<file path="src/rtl/stepper_pkg.sv">
// Shared types and defaults for the single-step / free-run pipeline controller.
package stepper_pkg;

  localparam int unsigned STATE_W             = 2;
  localparam int unsigned DEBOUNCE_CYCLES_DEF = 1000;
  localparam int unsigned CNT_W_DEF           = 16;

  typedef enum logic [STATE_W-1:0] {
    ST_IDLE   = 2'd0,
    ST_RUN    = 2'd1,
    ST_STEP   = 2'd2,
    ST_HALTED = 2'd3
  } state_e;

endpackage

</file>
<file path="src/rtl/btn_debounce.sv">
// Synchronizes a raw push button and accepts a level change only after
// DEBOUNCE_CYCLES consecutive samples of the new value; flags debounced rises.
module btn_debounce
  import stepper_pkg::*;
#(
  parameter int unsigned DEBOUNCE_CYCLES = DEBOUNCE_CYCLES_DEF
) (
  input  logic CLOCK_50,
  input  logic rst_n,
  input  logic raw,
  output logic level,
  output logic rise
);

  localparam int unsigned DB_W = (DEBOUNCE_CYCLES > 1) ? $clog2(DEBOUNCE_CYCLES) : 1;
  localparam logic [DB_W-1:0] DB_LAST = DB_W'(DEBOUNCE_CYCLES - 1);

  logic            sync1_q, sync2_q;
  logic            level_q, level_d;
  logic            rise_q, rise_d;
  logic [DB_W-1:0] cnt_q, cnt_d;

  // cnt_q counts consecutive samples that disagree with the accepted level
  always_comb begin
    level_d = level_q;
    rise_d  = 1'b0;
    cnt_d   = cnt_q;
    if (sync2_q == level_q) begin
      cnt_d = '0;
    end else if (cnt_q == DB_LAST) begin
      level_d = sync2_q;
      rise_d  = sync2_q;
      cnt_d   = '0;
    end else begin
      cnt_d = cnt_q + 1'b1;
    end
  end

  always_ff @(posedge CLOCK_50 or negedge rst_n) begin
    if (!rst_n) begin
      sync1_q <= 1'b0;
      sync2_q <= 1'b0;
      level_q <= 1'b0;
      rise_q  <= 1'b0;
      cnt_q   <= '0;
    end else begin
      sync1_q <= raw;
      sync2_q <= sync1_q;
      level_q <= level_d;
      rise_q  <= rise_d;
      cnt_q   <= cnt_d;
    end
  end

  assign level = level_q;
  assign rise  = rise_q;

endmodule

</file>
<file path="src/rtl/cycle_stepper.sv">
// Pipeline clock-enable controller: free-run on divider ticks, single-step on a
// debounced button, halt on request; counts issued pipeline advances.
module cycle_stepper
  import stepper_pkg::*;
#(
  parameter int unsigned DEBOUNCE_CYCLES = DEBOUNCE_CYCLES_DEF,
  parameter int unsigned CNT_W           = CNT_W_DEF
) (
  input  logic               CLOCK_50,
  input  logic               rst_n,
  input  logic               tickIn,
  input  logic               run,
  input  logic               stepBtn,
  input  logic               haltReq,
  input  logic               clr,
  output logic               pipeEn,
  output logic               stop,
  output logic [CNT_W-1:0]   cycleCount,
  output logic               ovf,
  output logic [STATE_W-1:0] state
);

  localparam logic [CNT_W-1:0] CNT_MAX = {CNT_W{1'b1}};

  logic             tick_s1_q, tick_s2_q, tick_s3_q;
  logic             tick_rise_c;
  logic             step_level, step_rise;
  logic             press_c;
  logic             pulse_c;
  state_e           state_q, state_d;
  logic             pipe_en_q, pipe_en_d;
  logic             stop_q, stop_d;
  logic [CNT_W-1:0] cnt_q, cnt_d;
  logic             ovf_q, ovf_d;

  btn_debounce #(
    .DEBOUNCE_CYCLES(DEBOUNCE_CYCLES)
  ) u_btn_debounce (
    .CLOCK_50(CLOCK_50),
    .rst_n   (rst_n),
    .raw     (stepBtn),
    .level   (step_level),
    .rise    (step_rise)
  );

  // A press is only honoured while the debounced level is still high
  assign press_c     = step_rise & step_level;
  assign tick_rise_c = tick_s2_q & ~tick_s3_q;

  always_comb begin
    state_d   = state_q;
    pipe_en_d = 1'b0;
    cnt_d     = cnt_q;
    ovf_d     = ovf_q;
    pulse_c   = 1'b0;
    case (state_q)
      ST_IDLE: begin
        if (run)          state_d = ST_RUN;
        else if (press_c) state_d = ST_STEP;
      end
      ST_RUN: begin
        if (haltReq)          state_d = ST_HALTED;
        else if (!run)        state_d = ST_IDLE;
        else if (tick_rise_c) pulse_c = 1'b1;
      end
      ST_STEP: begin
        if (haltReq) begin
          state_d = ST_HALTED;
        end else if (tick_rise_c) begin
          pulse_c = 1'b1;
          state_d = ST_IDLE;
        end
      end
      ST_HALTED: begin
        if (clr) begin
          state_d = ST_IDLE;
          cnt_d   = '0;
          ovf_d   = 1'b0;
        end
      end
      default: state_d = ST_IDLE;
    endcase
    // Saturating advance counter; pulses keep flowing after saturation
    if (pulse_c) begin
      pipe_en_d = 1'b1;
      if (cnt_q != CNT_MAX) cnt_d = cnt_q + 1'b1;
      ovf_d = ovf_q | (cnt_d == CNT_MAX);
    end
    stop_d = (state_d == ST_IDLE) || (state_d == ST_HALTED);
  end

  always_ff @(posedge CLOCK_50 or negedge rst_n) begin
    if (!rst_n) begin
      tick_s1_q <= 1'b0;
      tick_s2_q <= 1'b0;
      tick_s3_q <= 1'b0;
      state_q   <= ST_IDLE;
      pipe_en_q <= 1'b0;
      stop_q    <= 1'b1;
      cnt_q     <= '0;
      ovf_q     <= 1'b0;
    end else begin
      tick_s1_q <= tickIn;
      tick_s2_q <= tick_s1_q;
      tick_s3_q <= tick_s2_q;
      state_q   <= state_d;
      pipe_en_q <= pipe_en_d;
      stop_q    <= stop_d;
      cnt_q     <= cnt_d;
      ovf_q     <= ovf_d;
    end
  end

  assign pipeEn     = pipe_en_q;
  assign stop       = stop_q;
  assign cycleCount = cnt_q;
  assign ovf        = ovf_q;
  assign state      = state_q;

endmodule

</file>
<file path="config.mk">
export PLATFORM = ihp-sg13g2
export DESIGN_NAME = cycle_stepper
export DESIGN_NICKNAME = d
export VERILOG_FILES = /design/src/rtl/stepper_pkg.sv /design/src/rtl/btn_debounce.sv /design/src/rtl/cycle_stepper.sv
export SDC_FILE = /design/constraint.sdc
export NUM_CORES = 1
export LEC_CHECK = 0
export BUFFER_PORTS_ARGS = -buffer_cell sg13g2_buf_4
export CAP_MARGIN = 25
export CORE_MARGIN = 20
export CORE_UTILIZATION = 25
export DETAILED_ROUTE_END_ITERATION = 16
export SETUP_SLACK_MARGIN = 0.05
export SLEW_MARGIN = 20
export SYNTH_ARGS = -nofsm -noshare
export SYNTH_HDL_FRONTEND = slang
export SYNTH_SLANG_ARGS = --single-unit
</file>
<file path="constraint.sdc">
create_clock -name CLOCK_50 -period 1.3 [get_ports CLOCK_50]
set_input_delay 0.195 -clock CLOCK_50 [delete_from_list [all_inputs] [get_ports CLOCK_50]]
set_output_delay 0.195 -clock CLOCK_50 [all_outputs]
set_load 0.01 [all_outputs]
</file>
After elaboration in Yosys (flattened, before gate mapping)
Index checks and enable logic that the tools add are counted.
{ "word_totals": {"reg_bits": 38, "latchBits": 0, "ramBits": 0, "romBits": 0, "inputBits": 7, "wordCells": 61, "n_memories": 0} }
{ "op_classes": {"addsub": 2, "n_mul": 0, "n_div": 0, "magnitude_cmp": 0, "eq_ne": 8, "shifts": 0, "mux": 26, "bitwise_logic": 5, "reduce_logical": 7} }
{ "ops": {"columns": ["op", "count"], "rows": [
  ["two-way mux 16 bit", 5],
  ["two-way mux 10 bit", 2],
  ["adder 16 x 1 -> 16 bit, second input constant", 1],
  ["== test 16 bit, second input constant", 1],
  ["inequality test 16 bit, second input constant", 1],
  ["two-way mux 2 bit", 7],
  ["adder 10 x 1 -> 10 bit, second input constant", 1],
  ["== test 10 bit, second input constant", 1],
  ["two-way mux 1 bit", 10],
  ["one-hot mux 2 bit (4 select lines)", 1],
  ["== test 2 bit, second input constant", 3],
  ["logical NOT 2 bit", 2],
  ["AND reduction 2 bit", 2],
  ["nonzero test 2 bit", 2],
  ["bitwise AND 1 bit", 2],
  ["== test 2 x 1 -> 1 bit, second input constant", 1],
  ["NOT 1 bit", 2],
  ["one-hot mux 1 bit (2 select lines)", 1],
  ["== test 1 bit", 1],
  ["logical OR 1 bit", 1],
  ["OR 1 bit", 1]
]} }

Logic depth before layout (Yosys ltp)
Gate-level depths: netlist (run 1).
{ "depth": {"ltp_word": 10, "mapped_depth": 6, "depth_no_buf": 6} }

Cells and area by module
A second synthesis (run 1) with hierarchy kept.
{ "unflattened": {"hier_cells": 193, "hier_area_um2": 3487.2} }
{ "modules_own_cells": {"columns": ["module", "n_inst", "cells_each", "area_each_um2"], "rows": [
  ["cycle_stepper", 1, 133, 2336.9],
  ["btn_debounce", 1, 60, 1150.3]
]} }

Least setup slack after synthesis (run 1)
No wires, ideal clock.
{ "synth_path": {"path_kind": "flip-flop to flip-flop", "start": "register cnt_q[1], in the netlist cycleCount[1]", "end": "register cnt_q[2], in the netlist cycleCount[2]", "setup_ns": 0.127, "arrival_time_ns": 1.088, "slack_ns": 0.085, "path_stages_with_launch": 6, "n_path_buf": 0, "cell_sequence": "dfrbpq_1 nand4_1 or4_1 or2_2 and4_1 nor3_2"} }
{ "synth_via": {"elab_chain_cells": 4, "word_cells_on_any_way": 5} }
{ "synth_lines": {"columns": ["item", "line_no", "text"], "rows": [
  ["start: declaration", "cycle_stepper.sv:33", "logic [CNT_W-1:0] cnt_q, cnt_d;"],
  ["start signal: assignment", "cycle_stepper.sv:109", "cnt_q <= cnt_d;"],
  ["adder 16 x 1 -> 16 bit / inequality test 16 bit (equally long branches)", "cycle_stepper.sv:86", "if (cnt_q != CNT_MAX) cnt_d = cnt_q + 1'b1;"],
  ["two-way mux 16 bit *", "cycle_stepper.sv:86", null],
  ["two-way mux 16 bit * (2 in series)", "cycle_stepper.sv:84", "if (pulse_c) begin"],
  ["net cnt_d[2]", "cycle_stepper.sv:33", null]
]} }
The timed path passes the listed nets; every way through them passes the cells marked *. The select of a mux whose other input is x is not followed.
A chain may end at the register's enable or synchronous reset.

Final worst setup path (run 1)
{ "layout_path": {"start": "register cnt_q[5], in the netlist cycleCount[5]", "end": "register cnt_q[11], in the netlist cycleCount[11]"} }
The elaborated chain is that of the path after synthesis.

==> key figures, run 1 <==
Run status
  • Outcome: complete, no violations

Global routing
  • GR Overflow Total: 0
  • Initial antenna violation count: 0
  • Pin count of the biggest net entering global routing: 9
  • Global-route wire length before repair: 10,000 µm
  • Vias in the first global route: 1,632
  • Global-route usage over all layers: 0.0368

Timing
  • Unrepaired setup endpoints after global routing: true
  • Worst Tran Pin Value: 0.256 ns
  • Final Hold Viols: 0
  • Fin. max-slew vios: 0
  • Max-fanout violation count: 0
  • Finish-stage setup viols: 0
  • Relative slew slack: 0.898
  • Worst hold margin: a little under 0.06 ns
  • Period minus WS final: 1.20 ns
  • Final setup TNS: 0 ns
  • Peak Freq: 836 MHz
  • PnR worst setup slack: between 0.1 and 0.15 ns
  • Layout Skew: 0.00727 ns
  • Post-route clock period utilization: 0.920

Critical path
  • RR Endpoint: cycleCount[11]
  • Flop-to-flop setup slack: 0.10 ns
  • Crit Reg-Reg Startpoint: cycleCount[5]
  • Slowest CP cell: nor3_1
  • Critical path class: reg2reg
  • Crit path max fanout: 4
  • Crit path to: cycleCount[11]
  • Crit path largest cell delay: 0.24 ns
  • Worst R2R Path Depth: 5
  • CP startpoint: cycleCount[5]
  • Startpoint Class: flip-flop
  • WP buf/inv: 0
  • Critical-path cell list: nand3_1 -> nor3_1 -> nand4_1 -> mux2_1 -> and2_1
  • Critical path depth: 5
  • Crit path max-delay family: simple AND/OR/NAND/NOR gates
  • Critical Path End Type: flip-flop
  • CP arrival: 1.31 ns
  • Worst endpoint required time: 1.41 ns

Die
  • Site row count: 30
  • Tap cells: 0
  • Starting density of the core: 0.257
  • Placeable Area: 13,200 µm²
  • Die Width: between 150 and 200 µm
  • IO Count: 28
  • Die Area: 24,500 µm²
  • Die extent in y: 156 µm

Finish
  • Commonest non-fill, non-tap cell in the layout: dfrbpq_1
  • Most frequent cells in the layout: 38 x dfrbpq_1, 36 x buf_4, 26 x buf_1
  • Share of layout cells above drive strength 1: 0.198
  • Post-Layout Cell Count: 253
  • Final #Nets: 260
  • Max reg flops: 16
  • Area Growth Syn to Fin: 21.6%
  • N_diodes: 0

Route
  • ANT nets after route: 0
  • First-pass DRT Iterations: 4
  • Final WL: 6340 µm
  • Avg WL per Cell: 25.1 µm
  • DRC violations left: 0
  • Via Count: 1,591
  • Initial drt markers: 70
  • Vias per std cell: about 6.3

Run
  • Maximum Capacitance Violations: 0

Placed design
  • Placed cells: around 240
  • Placer Congestion: 0.466
  • Pre-CTS setup slack: approximately 0.073 ns
  • Port buffer count: 27
  • Dpl hpwl: between 4000 and 5000 µm

Synthesis
  • Synth top area cells: dfrbpq_1 55%, a21oi_1 4.0%, nor2_1 3.4%
  • Syn Area/Cell: 17.8 µm²
  • Sequential share of the synthesized area: 0.550
  • Leading area contributor after synthesis: dfrbpq_1
  • Post-synth top area share: 0.550
  • Synth Flop Type: dfrbpq_1
  • Syn nets: around 200
  • Yosys warns: 1
  • Mapped Cells: 190
  • Synthesized area: 3390 µm²
  • Synth Register Bits: 38
  • Yosys cell types: 30

Clock network
  • Clock slew at reported path FFs: 0.04 ns
  • Clock Latency Late Sink: ~0.23 ns
  • Clock Path Buffers: 2
  • Htree depth: 3
  • CTS tree: done
  • Clk root buf: buf_4
  • Num CTS Buffers: 9
  • Clock sinks: 38
  • Hold-fix buffers, CTS: 0

Power
  • Lkg Pwr: 579 nW
  • Design Power: 2.71 mW
  • Power Density: 659 nW/µm²
  • Peak VDD IR: 4.79 mV

Hold path
  • Hold/Removal Path Class: in2reg
==> stage by stage <==
step | cell area [µm²] | util
floorplan | 3390 | -
global placement | 3930 | 0.298
detailed placement | 3930 | 0.298
CTS | 4070 | 0.309
global route | 4120 | 0.313
finish | 4120 | 0.313
==> area by class of cell <==
type                            count  area [µm²]
Clock buffer                        9         131
Fill cell                         896        9060
Sequential cell                    38        1860
Multi-Input combinational cell    142        1480
Timing Repair Buffer               55         599
Clock inverter                      2        10.9
Inverter                            7        38.1
==> per-layer routing <==
layer / global-route usage / wire, µm / up-vias
Metal5: 0 / 0 / -
Metal1: - / - / 838
Metal2: 0.0967 / 3600 / 731
Metal4: 0 / 55 / 0
Metal3: 0.0555 / 2680 / 22
==> kinds of logic (layout without fill, tap and decap cells) <==
group / count (synthesis) / in the layout / share of synthesized area
compound gates: 31 / 31 / 0.0884
xor+xnor: 11 / 11 / 0.0472
flops: 38 / 38 / 0.550
buf+inv: 10 / 73 / 0.0198
simple gates: 96 / 96 / 0.273
mux: 4 / 4 / 0.0214
==> worst min-delay path by stage <==
stage                                       from                      to  cells after the start
final                                    stepBtn  u_btn_debounce.sync1_q                      1
after global routing                     stepBtn  u_btn_debounce.sync1_q                      1
after CTS                                stepBtn  u_btn_debounce.sync1_q                      1
after detailed placement  u_btn_debounce.sync1_q  u_btn_debounce.sync2_q                      0
after global placement    u_btn_debounce.sync1_q  u_btn_debounce.sync2_q                      0
after floorplan                        tick_s1_q               tick_s2_q                      0
==> cells in the mapped netlist, drive strengths merged, types with 4 or more instances <==
cell type  instances
dfrbpq            38
nor2              17
a21oi             15
nand2             15
nand3             11
nor3              11
o21ai             11
nand4              9
nor2b              8
and2               7
inv                7
xnor2              7
and3               5
mux2               4
nor4               4
xor2               4
==> repair_timing <==
item | CTS | global route
setup endpoints to repair | 0 | 13
resized for setup | 0 | 5
setup buffers | 0 | 3
==> where the power goes <==
group          switching [mW]  total, mW  internal [mW]
sequential             0.0523       1.76           1.71
clock                   0.259      0.518          0.258
combinational           0.244      0.435          0.191
total                   0.556       2.71           2.16
(Power assumes the default switching activity.)
==> run 2: changes to the inputs <==
Settings changed: CORE_ASPECT_RATIO set to 1.4.
==> run 2 against run 1 <==
  * Sequential power about the same
  * First-iteration DRC count rose by 110%
  * Final cell count increased by 2.8%
  * Cell area increased by 2.3%
  * Register-to-register slack improved by 0.02 ns
  * Utilization up 1.3 points
  * Critical endpoint is now cycleCount[13]
  * Largest cell class unchanged
  * Highest routed layer unchanged
==> key figures, run 2 (synthesis gave the netlist of run 1 again) <==
Run status
  • Outcome: complete, no violations

Finish
  • Final #Nets: 267 (+2.7%)
  • Max reg flops: 16 (unchanged)
  • Commonest non-fill, non-tap cell in the layout: buf_4
  • Finished Cell Area: 4210 µm² (+2.3%)
  • Area Growth Syn to Fin: 24.4%
  • Layout Utilization: 0.325 (+0.0127)
  • N_diodes: 0 (unchanged)
  • Post-Layout Cell Count: 260 (+2.8%)
  • Share of layout cells above drive strength 1: 0.227 (+0.0293)
  • Most frequent cells in the layout: 37 x buf_4, 36 x dfrbpq_1, 30 x buf_1

Critical path
  • Crit Reg-Reg Startpoint: cycleCount[2]
  • Crit path max fanout: 6 (+2)
  • Crit path to: cycleCount[13]
  • Critical path class: reg2reg
  • Critical Path End Type: flip-flop
  • Flop-to-flop setup slack: 0.12 ns (+0.02 ns)
  • Worst endpoint required time: 1.40 ns (about the same)
  • RR Endpoint: cycleCount[13]
  • CP startpoint: cycleCount[2]
  • Worst R2R Path Depth: 6 (+1)
  • CP arrival: 1.28 ns (-0.03 ns)
  • Startpoint Class: flip-flop

Global routing
  • Vias in the first global route: 1,666 (+2.1%)
  • GR Overflow Total: 0 (unchanged)
  • Pin count of the biggest net entering global routing: 9 (unchanged)
  • Global-route usage over all layers: 0.0400 (+0.00322)
  • Global-route wire length before repair: 10,800 µm (+7.6%)
  • Initial antenna violation count: 0 (unchanged)

Route
  • Via Count: 1,653 (+3.9%)
  • Metal3 wire length: 2720 µm (+1.3%)
  • Avg WL per Cell: 26.7 µm (+6.7%)
  • First-pass DRT Iterations: 4 (unchanged)
  • Vias per std cell: 6.36 (+1.1%)
  • Metal2 WL: 3940 µm (+9.5%)
  • Metal4 wire len: 291 µm (+430%)
  • ANT nets after route: 0 (unchanged)
  • DRC violations left: 0 (unchanged)
  • Initial drt markers: 146 (+110%)
  • Final WL: 6950 µm (+9.7%)

Timing
  • Final setup TNS: 0 ns (unchanged)
  • Relative slew slack: 0.904 (+0.00672)
  • Final Hold Viols: 0 (unchanged)
  • Post-route clock period utilization: 0.907 (-0.0126)
  • Unrepaired setup endpoints after global routing: false
  • Max-fanout violation count: 0 (unchanged)
  • PnR worst setup slack: 0.121 ns (+0.0164 ns)
  • Worst hold margin: 0.0551 ns (-0.00304 ns)
  • Period minus WS final: 1.18 ns (-0.0164 ns)
  • Fin. max-slew vios: 0 (unchanged)
  • Worst Tran Pin Value: 0.240 ns (-0.0169 ns)
  • Peak Freq: 848 MHz (+1.4%)
  • Finish-stage setup viols: 0 (unchanged)
  • Layout Skew: 0.00714 ns (-0.000127 ns)

Die
  • Die Width: 138 µm (-12%)
  • IO Count: 28 (unchanged)
  • Starting density of the core: 0.261 (+0.00432)
  • Die Area: 24,600 µm² (+0.54%)
  • Site row count: 35 (+17%)
  • Tap cells: 0 (unchanged)
  • Placeable Area: 13,000 µm² (-1.7%)
  • Die extent in y: 178 µm (+14%)

Hold path
  • HP Start: tickIn
  • Hold/Removal Path Class: in2reg

Clock network
  • Clock sinks: 38 (unchanged)
  • Clk root buf: buf_4
  • Num CTS Buffers: 9 (unchanged)
  • Clock slew at reported path FFs: 0.04 ns (about the same)
  • Clock Path Buffers: 2 (unchanged)
  • CTS tree: done
  • Hold-fix buffers, CTS: 0 (unchanged)
  • Clock Latency Late Sink: 0.23 ns (about the same)
  • Htree depth: 3 (unchanged)

Placed design
  • Port buffer count: 27 (unchanged)
  • Pre-CTS setup slack: 0.0186 ns (-0.0545 ns)
  • Placer Congestion: 0.481 (+3.4%)
  • DP Area: 3950 µm² (+0.42%)
  • Dpl hpwl: 5230 µm (+8.3%)
  • Placed cells: 241 (+0.84%)

Power
  • Lkg Pwr: 564 nW (-2.6%)
  • Design Power: 2.75 mW (+1.4%)
  • Peak VDD IR: 3.89 mV (-19%)
  • Power Density: 653 nW/µm² (-0.88%)

Run
  • Maximum Capacitance Violations: 0 (unchanged)
==> run 2: worst min-delay path by stage <==
stage	cells past startpoint	end
finish	1	tick_s1_q
global route	1	tick_s1_q
CTS	1	tick_s1_q
detailed placement	0	tick_s2_q
global placement	0	tick_s2_q
floorplan	0	tick_s2_q
==> run 2: cell type report <==
| cell class | count | area (µm²) |
|---|---|---|
| Clock buffer | 9 | 131 |
| Sequential cell | 38 | 1870 |
| Fill cell | 861 | 8740 |
| Clock inverter | 2 | 10.9 |
| Timing Repair Buffer | 62 | 660 |
| Multi-Input combinational cell | 142 | 1510 |
| Inverter | 7 | 38.1 |
==> run 2: where the power goes <==
group / internal [mW] / total, mW / switching [mW]
sequential: 1.71 / 1.76 / 0.0539
combinational: 0.206 / 0.461 / 0.254
clock: 0.258 / 0.529 / 0.271
total: 2.17 / 2.75 / 0.579
==> run 2: repair_timing <==
action	CTS	global route
setup buffers	0	8
gates resized for setup	0	16
endpoints found under the setup margin	0	13
==> run 2: metal layers <==
layer | part of all wire | global-route usage
Metal2 | 0.57 | 0.108
Metal5 | 0 | 0
Metal3 | 0.39 | 0.0564
Metal4 | 0.042 | 0.00326
==> run 2: critical path, cell delays in order (launching register included) <==
cell,delay [ns]
dfrbpq_1,0.19
buf_2,0.11
and4_2,0.21
nand2_1,0.07
nor4_2,0.23
and4_1,0.21
nor3_1,0.03
